$ cat src/rtl/nes_pad_reader.sv
// NES-style (4021) gamepad serial front end: drives latch/clock, samples data, registers 8 buttons.
// Optional NES_PAD_SOCD_FILTER_EN clears opposing direction pairs when both are pressed.
module nes_pad_reader #(
   parameter int HALF_PERIOD = 6,
   parameter int POLL_TICKS  = 1000
) (
   input  logic clk,
   input  logic reset,
   input  logic pad_data,
   output logic pad_latch,
   output logic pad_clk,
   output logic A,
   output logic B,
   output logic select,
   output logic start,
   output logic up,
   output logic down,
   output logic left,
   output logic right,
   output logic pad_valid
);

   localparam int DIV_W  = $clog2(HALF_PERIOD);
   localparam int POLL_W = $clog2(POLL_TICKS + 1);
   localparam logic [DIV_W-1:0]  DIV_MAX  = DIV_W'(HALF_PERIOD - 1);
   localparam logic [POLL_W-1:0] POLL_MAX = POLL_W'(POLL_TICKS - 1);

   typedef enum logic [2:0] {IDLE, LATCH, SAMPLE, CLKH, DONE} state_t;

   state_t            state_q, state_d;
   logic [DIV_W-1:0]  div_q, div_d;
   logic [POLL_W-1:0] poll_q, poll_d;
   logic [2:0]        bit_idx_q, bit_idx_d;
   logic              lat_cnt_q, lat_cnt_d;
   logic [7:0]        shift_q, shift_d;
   logic [7:0]        btn_q, btn_d;
   logic              latch_q, latch_d;
   logic              pclk_q, pclk_d;
   logic              valid_q, valid_d;
   logic              sync1_q, sync1_d;
   logic              sync2_q, sync2_d;
   logic              tick;

   function automatic logic [7:0] filter_dirs(input logic [7:0] raw);
      logic [7:0] res;
      res = raw;
`ifdef NES_PAD_SOCD_FILTER_EN
      if (raw[4] && raw[5]) res[5:4] = 2'b00;
      if (raw[6] && raw[7]) res[7:6] = 2'b00;
`endif
      return res;
   endfunction

   assign tick = (div_q == DIV_MAX);

   always_comb begin
      state_d   = state_q;
      div_d     = tick ? '0 : div_q + 1'b1;
      poll_d    = poll_q;
      bit_idx_d = bit_idx_q;
      lat_cnt_d = lat_cnt_q;
      shift_d   = shift_q;
      btn_d     = btn_q;
      sync1_d   = pad_data;
      sync2_d   = sync1_q;

      case (state_q)
         IDLE: begin
            if (tick) begin
               if (poll_q == POLL_MAX) begin
                  poll_d    = '0;
                  bit_idx_d = 3'd0;
                  lat_cnt_d = 1'b0;
                  state_d   = LATCH;
               end else begin
                  poll_d = poll_q + 1'b1;
               end
            end
         end
         LATCH: begin
            if (tick) begin
               if (lat_cnt_q) begin
                  lat_cnt_d = 1'b0;
                  state_d   = SAMPLE;
               end else begin
                  lat_cnt_d = 1'b1;
               end
            end
         end
         SAMPLE: begin
            // Pad data is active-low; store pressed as 1.
            if (tick) begin
               shift_d[bit_idx_q] = ~sync2_q;
               state_d = (bit_idx_q == 3'd7) ? DONE : CLKH;
            end
         end
         CLKH: begin
            if (tick) begin
               bit_idx_d = bit_idx_q + 3'd1;
               state_d   = SAMPLE;
            end
         end
         DONE:    state_d = IDLE;
         default: state_d = IDLE;
      endcase

      // Output flops load from the next state so they align with it and stay glitch-free.
      latch_d = (state_d == LATCH);
      pclk_d  = (state_d == CLKH);
      valid_d = (state_d == DONE);
      if (state_d == DONE) btn_d = filter_dirs(shift_d);
   end

   always_ff @(posedge clk) begin
      if (!reset) begin
         state_q   <= IDLE;
         div_q     <= '0;
         poll_q    <= '0;
         bit_idx_q <= 3'd0;
         lat_cnt_q <= 1'b0;
         shift_q   <= 8'd0;
         btn_q     <= 8'd0;
         latch_q   <= 1'b0;
         pclk_q    <= 1'b0;
         valid_q   <= 1'b0;
         sync1_q   <= 1'b1;
         sync2_q   <= 1'b1;
      end else begin
         state_q   <= state_d;
         div_q     <= div_d;
         poll_q    <= poll_d;
         bit_idx_q <= bit_idx_d;
         lat_cnt_q <= lat_cnt_d;
         shift_q   <= shift_d;
         btn_q     <= btn_d;
         latch_q   <= latch_d;
         pclk_q    <= pclk_d;
         valid_q   <= valid_d;
         sync1_q   <= sync1_d;
         sync2_q   <= sync2_d;
      end
   end

   assign pad_latch = latch_q;
   assign pad_clk   = pclk_q;
   assign pad_valid = valid_q;
   assign {right, left, down, up, start, select, B, A} = btn_q;

endmodule

$ cat config.mk
export PLATFORM = ihp-sg13g2
export DESIGN_NAME = nes_pad_reader
export DESIGN_NICKNAME = d
export VERILOG_FILES = /design/src/rtl/nes_pad_reader.sv
export SDC_FILE = /design/constraint.sdc
export NUM_CORES = 1
export LEC_CHECK = 0
export ABC_AREA = 1
export BUFFER_PORTS_ARGS = -buffer_cell sg13g2_buf_1
export CORE_MARGIN = 24
export CORE_UTILIZATION = 55
export CTS_BUF_LIST = sg13g2_buf_2
export DETAILED_ROUTE_END_ITERATION = 7
export GPL_ROUTABILITY_DRIVEN = 0
export HOLD_SLACK_MARGIN = 0.02
export PLACE_DENSITY = 0.74
export SLEW_MARGIN = 0
export SYNTH_ARGS = -nofsm -noshare
export SYNTH_HDL_FRONTEND = slang
export SYNTH_SLANG_ARGS = --single-unit
export TNS_END_PERCENT = 100
$ cat constraint.sdc
create_clock -name clk -period 1.2 [get_ports clk]
set_input_delay 0.06 -clock clk [delete_from_list [all_inputs] [get_ports clk]]
set_output_delay 0.06 -clock clk [all_outputs]
set_load 0.01 [all_outputs]
$ cat ihp-sg13g2_excerpts/config.mk
# Excerpt of ihp-sg13g2/config.mk
# The design's config.mk overrides what is set with ?=.
export DONT_USE_CELLS += \
sg13g2_lgcp_1 \
sg13g2_sighold \
sg13g2_slgcp_1 \
sg13g2_dfrbp_2
export CORE_MARGIN ?= 17.5
export PLACE_DENSITY ?= 0.65
export MIN_ROUTING_LAYER    ?= Metal2
export MAX_ROUTING_LAYER    ?= Metal5
$ cat ihp-sg13g2_excerpts/tech.lef
# Excerpt of ihp-sg13g2/lef/sg13g2_tech.lef
LAYER Metal1
  TYPE ROUTING ;
  DIRECTION HORIZONTAL ;
  PITCH 0.42 ;
  WIDTH 0.16 ;
END Metal1
LAYER Metal2
  TYPE ROUTING ;
  DIRECTION VERTICAL ;
  PITCH 0.48 ;
  WIDTH 0.20 ;
END Metal2
LAYER Metal3
  TYPE ROUTING ;
  DIRECTION HORIZONTAL ;
  PITCH 0.42 ;
  WIDTH 0.20 ;
END Metal3
LAYER Metal4
  TYPE ROUTING ;
  DIRECTION VERTICAL ;
  PITCH 0.48 ;
  WIDTH 0.20 ;
END Metal4
LAYER Metal5
  TYPE ROUTING ;
  DIRECTION HORIZONTAL ;
  PITCH 0.42 ;
  WIDTH 0.20 ;
END Metal5
# Excerpt of ihp-sg13g2/lef/sg13g2_stdcell.lef
SITE CoreSite
  CLASS CORE ;
  SIZE 0.48 BY 3.78 ;
END CoreSite
$ cat ihp-sg13g2_excerpts/setRC.tcl
# Excerpt of ihp-sg13g2/setRC.tcl
# kohm/um and pF/um, for estimates until the routed wires are extracted.
set_layer_rc -layer Metal2 -resistance 2.53519E-03 -capacitance 1.69121E-04
set_layer_rc -layer Metal3 -resistance 1.54329E-03 -capacitance 1.82832E-04
set_layer_rc -layer Metal4 -resistance 6.31424E-04 -capacitance 1.66454E-04
set_layer_rc -layer Metal5 -resistance 6.84051E-04 -capacitance 8.57431E-05
set_wire_rc -signal -resistance 2.07259E-03 -capacitance 1.73072E-04
set_wire_rc -clock -resistance 2.48603E-03 -capacitance 1.44812E-04
$ cat ihp-sg13g2_excerpts/cells.lib
/* Excerpt of the cell library that the flow read, with its values unchanged. Cells: for some kinds
   of gate, the type with the most total area after synthesis of run 1. It also covers part of the
   worst setup path after synthesis of run 1. Delay tables are given for some arcs of that path, cut
   to the rows and columns near its slews and loads. Where several tables fit an arc's edges, the
   slowest sets its delay; tables that set no delay on this path are left out. Other cells,
   attributes and tables are omitted. */
/* ihp-sg13g2/lib/sg13g2_stdcell_typ_1p20V_25C.lib */
library (sg13g2_stdcell_typ_1p20V_25C) {
  delay_model : table_lookup;
  capacitive_load_unit (1,pf);
  leakage_power_unit : "1pW";
  time_unit : "1ns";
  voltage_unit : "1V";
  nom_temperature : 25;
  nom_voltage : 1.2;
  operating_conditions (sg13g2_stdcell_typ_1p20V_25C) {
    process : 1;
    temperature : 25;
    voltage : 1.2;
  }
  lu_table_template (TIMING_DELAY_7x7ds1) {
    variable_1 : input_net_transition;
    variable_2 : total_output_net_capacitance;
  }
  cell (sg13g2_a21oi_2) {
    area : 14.5152;
    pin (Y) {
      direction : "output";
      function : "!((A1*A2)+B1)";
      timing () {
        related_pin : "B1";
        timing_sense : negative_unate;
        timing_type : combinational;
        when : "(A1 * !A2)";
        cell_rise (TIMING_DELAY_7x7ds1) {
          index_1 ("0.0186, 0.0966");
          index_2 ("0.001, 0.0468");
          values ( \
            "0.0401992, 0.177198", \
            "0.0660543, 0.212434" \
          );
        }
      }
    }
    pin (A1) {
      direction : "input";
      capacitance : 0.00581304;
    }
    pin (A2) {
      direction : "input";
      capacitance : 0.00608028;
    }
    pin (B1) {
      direction : "input";
      capacitance : 0.00564011;
    }
  }
  cell (sg13g2_buf_8) {
    area : 23.5872;
    pin (X) {
      direction : "output";
      function : "A";
      timing () {
        related_pin : "A";
        timing_sense : positive_unate;
        timing_type : combinational;
        cell_fall (TIMING_DELAY_7x7ds1) {
          index_1 ("0.0186, 0.0966, 0.174");
          index_2 ("0.001, 0.1872");
          values ( \
            "0.0630408, 0.128584", \
            "0.100198, 0.166951", \
            "0.124937, 0.193854" \
          );
        }
      }
    }
    pin (A) {
      direction : "input";
      capacitance : 0.00856578;
    }
  }
  cell (sg13g2_dfrbpq_1) {
    area : 48.9888;
    cell_leakage_power : 510.516;
    pin (Q) {
      direction : "output";
      function : "IQ";
      timing () {
        related_pin : "CLK";
        timing_sense : non_unate;
        timing_type : rising_edge;
        cell_rise (TIMING_DELAY_7x7ds1) {
          index_1 ("0.0186, 0.0966, 0.174");
          index_2 ("0.001, 0.0234");
          values ( \
            "0.156312, 0.221556", \
            "0.193883, 0.259702", \
            "0.219552, 0.28525" \
          );
        }
      }
    }
    pin (CLK) {
      direction : "input";
      capacitance : 0.00276968;
    }
    pin (D) {
      direction : "input";
      capacitance : 0.00141962;
    }
    pin (RESET_B) {
      direction : "input";
      capacitance : 0.00508666;
    }
    ff (IQ,IQN) {
      clear : "RESET_B'";
      clocked_on : "CLK";
      next_state : "D";
    }
  }
  cell (sg13g2_nand2_1) {
    area : 7.2576;
    cell_leakage_power : 81.2456;
    pin (Y) {
      direction : "output";
      function : "!(A*B)";
    }
    pin (A) {
      direction : "input";
      capacitance : 0.00288593;
    }
    pin (B) {
      direction : "input";
      capacitance : 0.00297812;
    }
  }
  cell (sg13g2_nand2_2) {
    area : 10.8864;
    pin (Y) {
      direction : "output";
      function : "!(A*B)";
      timing () {
        related_pin : "A";
        timing_sense : negative_unate;
        timing_type : combinational;
        cell_fall (TIMING_DELAY_7x7ds1) {
          index_1 ("0.0186, 0.0966, 0.174, 0.3294, 0.6408");
          index_2 ("0.001, 0.0468");
          values ( \
            "0.027759, 0.128487", \
            "0.0486642, 0.169885", \
            "0.0604594, 0.205843", \
            "0.0763355, 0.262417", \
            "0.099341, 0.346731" \
          );
        }
      }
    }
    pin (A) {
      direction : "input";
      capacitance : 0.00559162;
    }
    pin (B) {
      direction : "input";
      capacitance : 0.00571313;
    }
  }
  cell (sg13g2_nor2_1) {
    area : 7.2576;
    cell_leakage_power : 82.9235;
    pin (Y) {
      direction : "output";
      function : "!(A+B)";
    }
    pin (A) {
      direction : "input";
      capacitance : 0.00304068;
    }
    pin (B) {
      direction : "input";
      capacitance : 0.00291906;
    }
  }
  cell (sg13g2_nor2_2) {
    area : 10.8864;
    pin (Y) {
      direction : "output";
      function : "!(A+B)";
      timing () {
        related_pin : "B";
        timing_sense : negative_unate;
        timing_type : combinational;
        cell_rise (TIMING_DELAY_7x7ds1) {
          index_1 ("0.0186, 0.0966");
          index_2 ("0.001, 0.0234");
          values ( \
            "0.0310609, 0.0993172", \
            "0.0515849, 0.133242" \
          );
        }
      }
    }
    pin (A) {
      direction : "input";
      capacitance : 0.00580332;
    }
    pin (B) {
      direction : "input";
      capacitance : 0.00560432;
    }
  }
  cell (sg13g2_nor3_2) {
    area : 16.3296;
    pin (Y) {
      direction : "output";
      function : "!(A+B+C)";
      timing () {
        related_pin : "C";
        timing_sense : negative_unate;
        timing_type : combinational;
        cell_rise (TIMING_DELAY_7x7ds1) {
          index_1 ("0.0186, 0.0966, 0.174");
          index_2 ("0.001, 0.0468");
          values ( \
            "0.0462979, 0.253526", \
            "0.0695274, 0.282839", \
            "0.0837911, 0.313448" \
          );
        }
      }
    }
    pin (A) {
      direction : "input";
      capacitance : 0.00575969;
    }
    pin (B) {
      direction : "input";
      capacitance : 0.0057518;
    }
    pin (C) {
      direction : "input";
      capacitance : 0.00557185;
    }
  }
}
# Use of the excerpt's cells after synthesis of run 1
synth_cell_usage:
  columns: ["lib_cell", "count", "area_um2"]
  rows:
  - ["dfrbpq_1", 39, 1910.6]
  - ["nor2_1", 39, 283.0]
  - ["nand2_1", 33, 239.5]
  - ["nand2_2", 12, 130.6]
  - ["a21oi_2", 6, 87.1]
  - ["nor3_2", 3, 49.0]
  - ["buf_8", 2, 47.2]
  - ["nor2_2", 2, 21.8]
  - ["types not in the excerpt (17)", 103, 885.4]
  - ["all cells", 239, 3654.2]

# Cell delays on the worst setup path before layout of run 1
# No wires, ideal clock.
synth_launch:
  kind: "flip-flop to flip-flop"
  launch_clk_at_ns: 0.0000
synth_arcs:
  columns: ["lib_cell", "arc", "edge_in_out", "in_slew_ns", "load_cap_pF", "arc_delay_ns"]
  rows:
  - ["dfrbpq_1", "CLK -> Q", "rise -> rise", 0.0000, 0.0177, 0.1959]
  - ["nand2_2", "A -> Y", "rise -> fall", 0.0813, 0.0085, 0.0638]
  - ["nor3_2", "C -> Y", "fall -> rise", 0.0485, 0.0295, 0.1854]
  - ["nand2_2", "A -> Y", "rise -> fall", 0.2182, 0.0106, 0.0979]
  - ["nor2_2", "B -> Y", "fall -> rise", 0.0749, 0.0144, 0.0926]
  - ["nand2_2", "A -> Y", "rise -> fall", 0.0844, 0.0113, 0.0720]
  - ["buf_8", "A -> X", "fall -> fall", 0.0565, 0.0609, 0.1024]
  - ["nand2b_2", "B -> Y", "fall -> rise", 0.0391, 0.0057, 0.0325]
  - ["nand2_2", "A -> Y", "rise -> fall", 0.0311, 0.0055, 0.0413]
  - ["a21oi_2", "B1 -> Y", "fall -> rise", 0.0314, 0.0014, 0.0457]
synth_path_end:
  arrival_ns: 0.9296
  required_ns: 1.0797
  setup_slack_ns: 0.1502

==> impl_metrics.toml, run 1 <==
[status]
outcome = "complete, no violations"

[die]
die-area_um2 = 16800
io_pins = 14
die_w_um = 130
fp.coreArea_um2 = 6130
core.rowCount = 20
die_h_um = 130
well_tap_count = 0
start_util = 0.596

[finish]
drive_gt1_frac = 0.139
diodes = 0
instances_no_fill = 309
area_delta_synth_final_pct = 14.6
nNetsFinal = 313
finalInstanceArea_um2 = 4190

[power]
vdd_drop_max_mv = 3.21
power_density_nw_per_um2 = 532
p_leak_uw = 0.138
p_seq_frac = 0.790
p_comb_frac = 0.024
p_switching_uw = 311
clkPwrFrac = 0.186
cellInternalPower_uw = 1920
swShare = 0.139

[clocking]
clk_latency_ns = 0.25
numCtsBuffers = 9
cts_buffer_depth = 2
root_buffer = "buf_2"
cts_tree = "done"
htree_levels = 3
cts.reportedPaths.clkPinSlew_ns = 0.06
cts_resized = 0
cts_sinks = 39

[timing]
layout_setup_ws_ns = 0.0976
fanout_violations = 0
fin_crit_sh = 0.919
final.setup.tns_ns = 0
whs_ns = 0.0690
finalHoldViolCount = 0
finalMaxSlewViolations = 0
fin_crit_ns = 1.10
finalClockSkew_ns = 0.00501
rsz0062_at_grt = "no"
max_slew.worst_pin.slew_ns = 0.184
setup_viol = 0
slew-limit-headroom = 0.926
fmax_mhz = 907

[setup_path]
cp_cell_sequence = "nand2_2, nor3_2, nand2_2, nor2_2, nand2_2, buf_8, nand2b_2, nand2_2, a21oi_2"
cp_slowest_stage_delay_ns = 0.24
crit_required_ns = 1.33
cp_max_fo = 6
end_kind = "flop"
slowest_stage = "dfrbpq_1"
cp-start-kind = "flop"
critPathArrivalTime_ns = 1.23
crit_top_cell = "nand2_2"
path_class = "reg2reg"

[place]
io_buffers = 13
dpl.cell_count = 296
hpwl_um = 4260
placed_area_um2 = 4050
dpl_worst_slack_ns = 0.0655

[grt]
antenna_found_initial = 0
grt_max_degree = 9
overflow = 0
grt_pass1_vias = 1604
grt_pass1_wl_um = 8830
grt.total_usage = 0.0488

[logic_synthesis]
synth.ff_latch_count = 39
seq_area_frac_synth = 0.523
syn_inst = 239
synth_cell_types = 25
syn_area_um2 = 3650
yosysTopAreaCell = "dfrbpq_1"
synth_warnings = 1
yosys-top-cells-count = "dfrbpq_1, nor2_1, nand2_1"
syn_area_per_cell_um2 = 15.3
synth.area.top_cells = "dfrbpq_1, nor2_1, nand2_1"
synth_top_area_frac = 0.523
synth_ff_type = "dfrbpq_1"

[detailed_routing]
antenna_left = 0
vias_per_cell = 5.14
num_vias = 1587
wl_per_cell_um = 17.5
drt_wl_total_um = 5410
first_pass_iters = 4
drc = 0
drt_iter0_drc = 89

[hold_path]
min-delay-path-class = "in2reg"

[flow_run]
maxCapViolCount = 0
[critical path: cells and delay by family (launching register included)]
kind / cells / cell delay, ns
and+or+nand+nor: 7 / 0.55
DFF: 1 / 0.24
buffers and inverters: 1 / 0.13
AOI/OAI and AO/OA: 1 / 0.06
[registers in the layout, summed over array words and instances (netlist names)]
name	count
lat_cnt_q	1
poll_q	10
shift_q	7
btn_q	8
sync1_q	1
bit_idx_q	3
sync2_q	1
pad_latch	1
pad_valid	1
state_q	2
pad_clk	1
div_q	3
[routing by layer]
layer | vias up | routed length [µm] | track usage
Metal5 | - | 0 | 0
Metal4 | 0 | 84 | 0
Metal3 | 20 | 2360 | 0.0756
Metal2 | 672 | 2970 | 0.125
Metal1 | 895 | - | -
[power groups by stage]
stage	clock, µW	sequential, µW	combinational (µW)
finish	415	1760	53.3
floorplan	0	1790	37.0
CTS	437	1760	49.5
global route	486	1760	61.1
detailed placement	0	1790	47.5
global placement	0	1790	47.2
[through the flow]
step / total power [µW] / util
final: 2230 / 0.683
after global routing: 2300 / 0.683
after CTS: 2250 / 0.678
after detailed placement: 1840 / 0.661
after global placement: 1840 / 0.661
after floorplan: 1820 / -
[worst paths after layout]
path / slack (ns) / cells past startpoint / endpoint / from
hold / removal: 0.07 / 3 / btn_q[2] / reset
hold reg to reg: 0.29 / 1 / sync2_q / sync1_q
setup / recovery: 0.1 / 9 / btn_q[5] / div_q[0]
setup reg to reg: 0.1 / 9 / btn_q[5] / div_q[0]
[cells in the final DEF (no fill, tap or decap), types with 8 or more instances in the layout]
master,n
nand3_1,14
dfrbpq_1,39
nand2_1,33
nand2b_1,8
nor3_1,10
nand4_1,8
nand2_2,12
inv_1,32
buf_1,23
nor2_1,39
tiehi,39
a21oi_1,8
buf_2,10
[kinds of logic (layout without fill, tap and decap cells)]
kind of cell / Yosys count / in the layout / synth area share
flops: 39 / 39 / 0.523
compound gates: 20 / 20 / 0.0591
xor+xnor: 1 / 1 / 0.00397
buf+inv: 37 / 69 / 0.0700
other cells: 1 / 39 / 0.00199
simple gates: 141 / 141 / 0.342
[what timing repair did]
item,CTS,global route
setup buffers,0,2
hold buffers,1,0
endpoints found under the setup margin,0,6
hold endpoints to repair,1,0
[final cells by class]
class / instances / area, µm²
fillers: 312 / 1950
clock inverters: 1 / 5.44
multi-input cells: 162 / 1480
inverters: 32 / 187
repair buffers: 27 / 240
clock buffers: 9 / 81.6
tie cells: 39 / 283
flip-flops and latches: 39 / 1910
No activity file was read; power rests on OpenSTA's default activity.
==> run 2: changes to the inputs <==
--- a/config.mk
+++ b/config.mk
@@ -6,14 +6,14 @@
 export NUM_CORES = 1
 export LEC_CHECK = 0
 export ABC_AREA = 1
-export BUFFER_PORTS_ARGS = -buffer_cell sg13g2_buf_1
 export CORE_MARGIN = 24
 export CORE_UTILIZATION = 55
 export CTS_BUF_LIST = sg13g2_buf_2
 export DETAILED_ROUTE_END_ITERATION = 7
+export DONT_BUFFER_PORTS = 1
 export GPL_ROUTABILITY_DRIVEN = 0
 export HOLD_SLACK_MARGIN = 0.02
-export PLACE_DENSITY = 0.74
+export PLACE_DENSITY = 0.72
 export SLEW_MARGIN = 0
 export SYNTH_ARGS = -nofsm -noshare
 export SYNTH_HDL_FRONTEND = slang
==> impl_metrics.toml, run 2 (synthesis gave the netlist of run 1 again) <==
[status]
outcome = "complete, no violations"

[power]
swShare = 0.139
fin_total_pwr_uw = 2230
p_comb_frac = 0.024
p_switching_uw = 309
vdd_drop_max_mv = 7.01
p_leak_uw = 0.143
power_density_nw_per_um2 = 545
clkPwrFrac = 0.185
p_seq_frac = 0.791
cellInternalPower_uw = 1920

[grt]
grt.total_usage = 0.0473
grt_pass1_wl_um = 8780
grt_pass1_vias = 1605
antenna_found_initial = 0
overflow = 0
grt_max_degree = 16

[setup_path]
slowest_stage = "dfrbpq_1"
cp_slowest_stage_delay_ns = 0.22
critPathArrivalTime_ns = 1.21
cp_max_fo = 5
cp-start-kind = "flop"
path_class = "reg2reg"
end_kind = "flop"
crit_required_ns = 1.33
cp_cell_sequence = "inv_1, nand3_1, nor3_2, inv_1, nor3_1, nor2_1, nor2_1"

[die]
start_util = 0.596
core.rowCount = 20
die-area_um2 = 16800
fp.coreArea_um2 = 6130
die_h_um = 130
die_w_um = 130
well_tap_count = 0
io_pins = 14

[timing]
finalHoldViolCount = 0
fmax_mhz = 919
rsz0062_at_grt = "no"
slew-limit-headroom = 0.913
fin_crit_ns = 1.09
max_slew.worst_pin.slew_ns = 0.218
fin_crit_sh = 0.907
finalClockSkew_ns = 0.00815
whs_ns = 0.256
layout_setup_ws_ns = 0.112
setup_viol = 0
finalMaxSlewViolations = 0
fanout_violations = 0
final.setup.tns_ns = 0

[finish]
largest_reg_flops = 10
diodes = 0
instances_no_fill = 296
nNetsFinal = 300
drive_gt1_frac = 0.142
mostFrequentLayoutCells = "nor2_1, tiehi, dfrbpq_1, nand2_1, inv_1"
regMostFlops = "poll_q"
area_delta_synth_final_pct = 11.8
reg_top3 = "poll_q (10), btn_q (8), shift_q (7)"

[flow_run]
maxCapViolCount = 0

[place]
dpl_worst_slack_ns = 0.0897
io_buffers = 0
dpl.cell_count = 279
hpwl_um = 3910

[detailed_routing]
drt_iter0_drc = 46
antenna_left = 0
dr_wl_metal3_um = 2370
num_vias = 1515
vias_per_cell = 5.12
wl_per_cell_um = 17.7
drt_wl_total_um = 5230
wl_metal4_um = 65
wl_metal2_um = 2770
drc = 0
first_pass_iters = 4

[clocking]
clk_latency_ns = 0.24
numCtsBuffers = 9
cts.reportedPaths.clkPinSlew_ns = 0.06
htree_levels = 3
cts_buffer_depth = 2
cts_tree = "done"
root_buffer = "buf_2"
cts_sinks = 39

[hold_path]
min-delay-path-class = "in2reg"
==> run 2: metrics by stage <==
stage / cell area [µm²] / utilization
floorplan: 3930 / -
global placement: 3920 / 0.639
detailed placement: 3920 / 0.639
CTS: 4060 / 0.661
global route: 4090 / 0.666
finish: 4090 / 0.666
==> run 2: final timing paths <==
check	start	endpoint	slack, ns	cells after the start
worst max-delay path	div_q[1]	poll_q[9]	0.11	7
worst max register to register	div_q[1]	poll_q[9]	0.11	7
worst min register to register	div_q[0]	div_q[0]	0.31	1
worst min-delay path	reset	sync2_q	0.26	2
==> run 2: layout make-up <==
type | instances | area (µm²)
Clock buffer | 9 | 81.6
Clock inverter | 1 | 5.44
Fill cell | 314 | 2050
Inverter | 32 | 187
Multi-Input combinational cell | 162 | 1480
Sequential cell | 39 | 1910
Tie cell | 39 | 283
Timing Repair Buffer | 14 | 136
==> run 2: timing repair <==
item | in CTS | in global routing
setup buffers | 0 | 2
resized for setup | 0 | 1
hold buffers | 3 | 0
setup endpoints to repair | 0 | 12
endpoints found under the hold margin | 20 | 0
==> run 2: power groups by stage <==
| stage | registers (µW) | clock network, µW | logic, µW |
|---|---|---|---|
| 2_1_floorplan | 1790 | 0 | 37.0 |
| 3_3_place_gp | 1790 | 0 | 36.6 |
| 3_5_place_dp | 1790 | 0 | 37.9 |
| 4_1_cts | 1760 | 428 | 49.3 |
| 5_1_grt | 1760 | 472 | 62.3 |
| 6_report | 1760 | 413 | 53.4 |
==> run 2: routing by layer <==
metal,vias to the layer above,part of all wire,track usage
Metal1,866,-,-
Metal2,631,0.53,0.115
Metal3,14,0.45,0.0785
Metal4,4,0.012,0
Metal5,-,0.0048,0
==> run 2: critical path: cells and delay by family, from the launching register on <==
family / cells / cell delay (ns)
buf+inv: 2 / 0.16
simple gates: 5 / 0.58
flops: 1 / 0.22
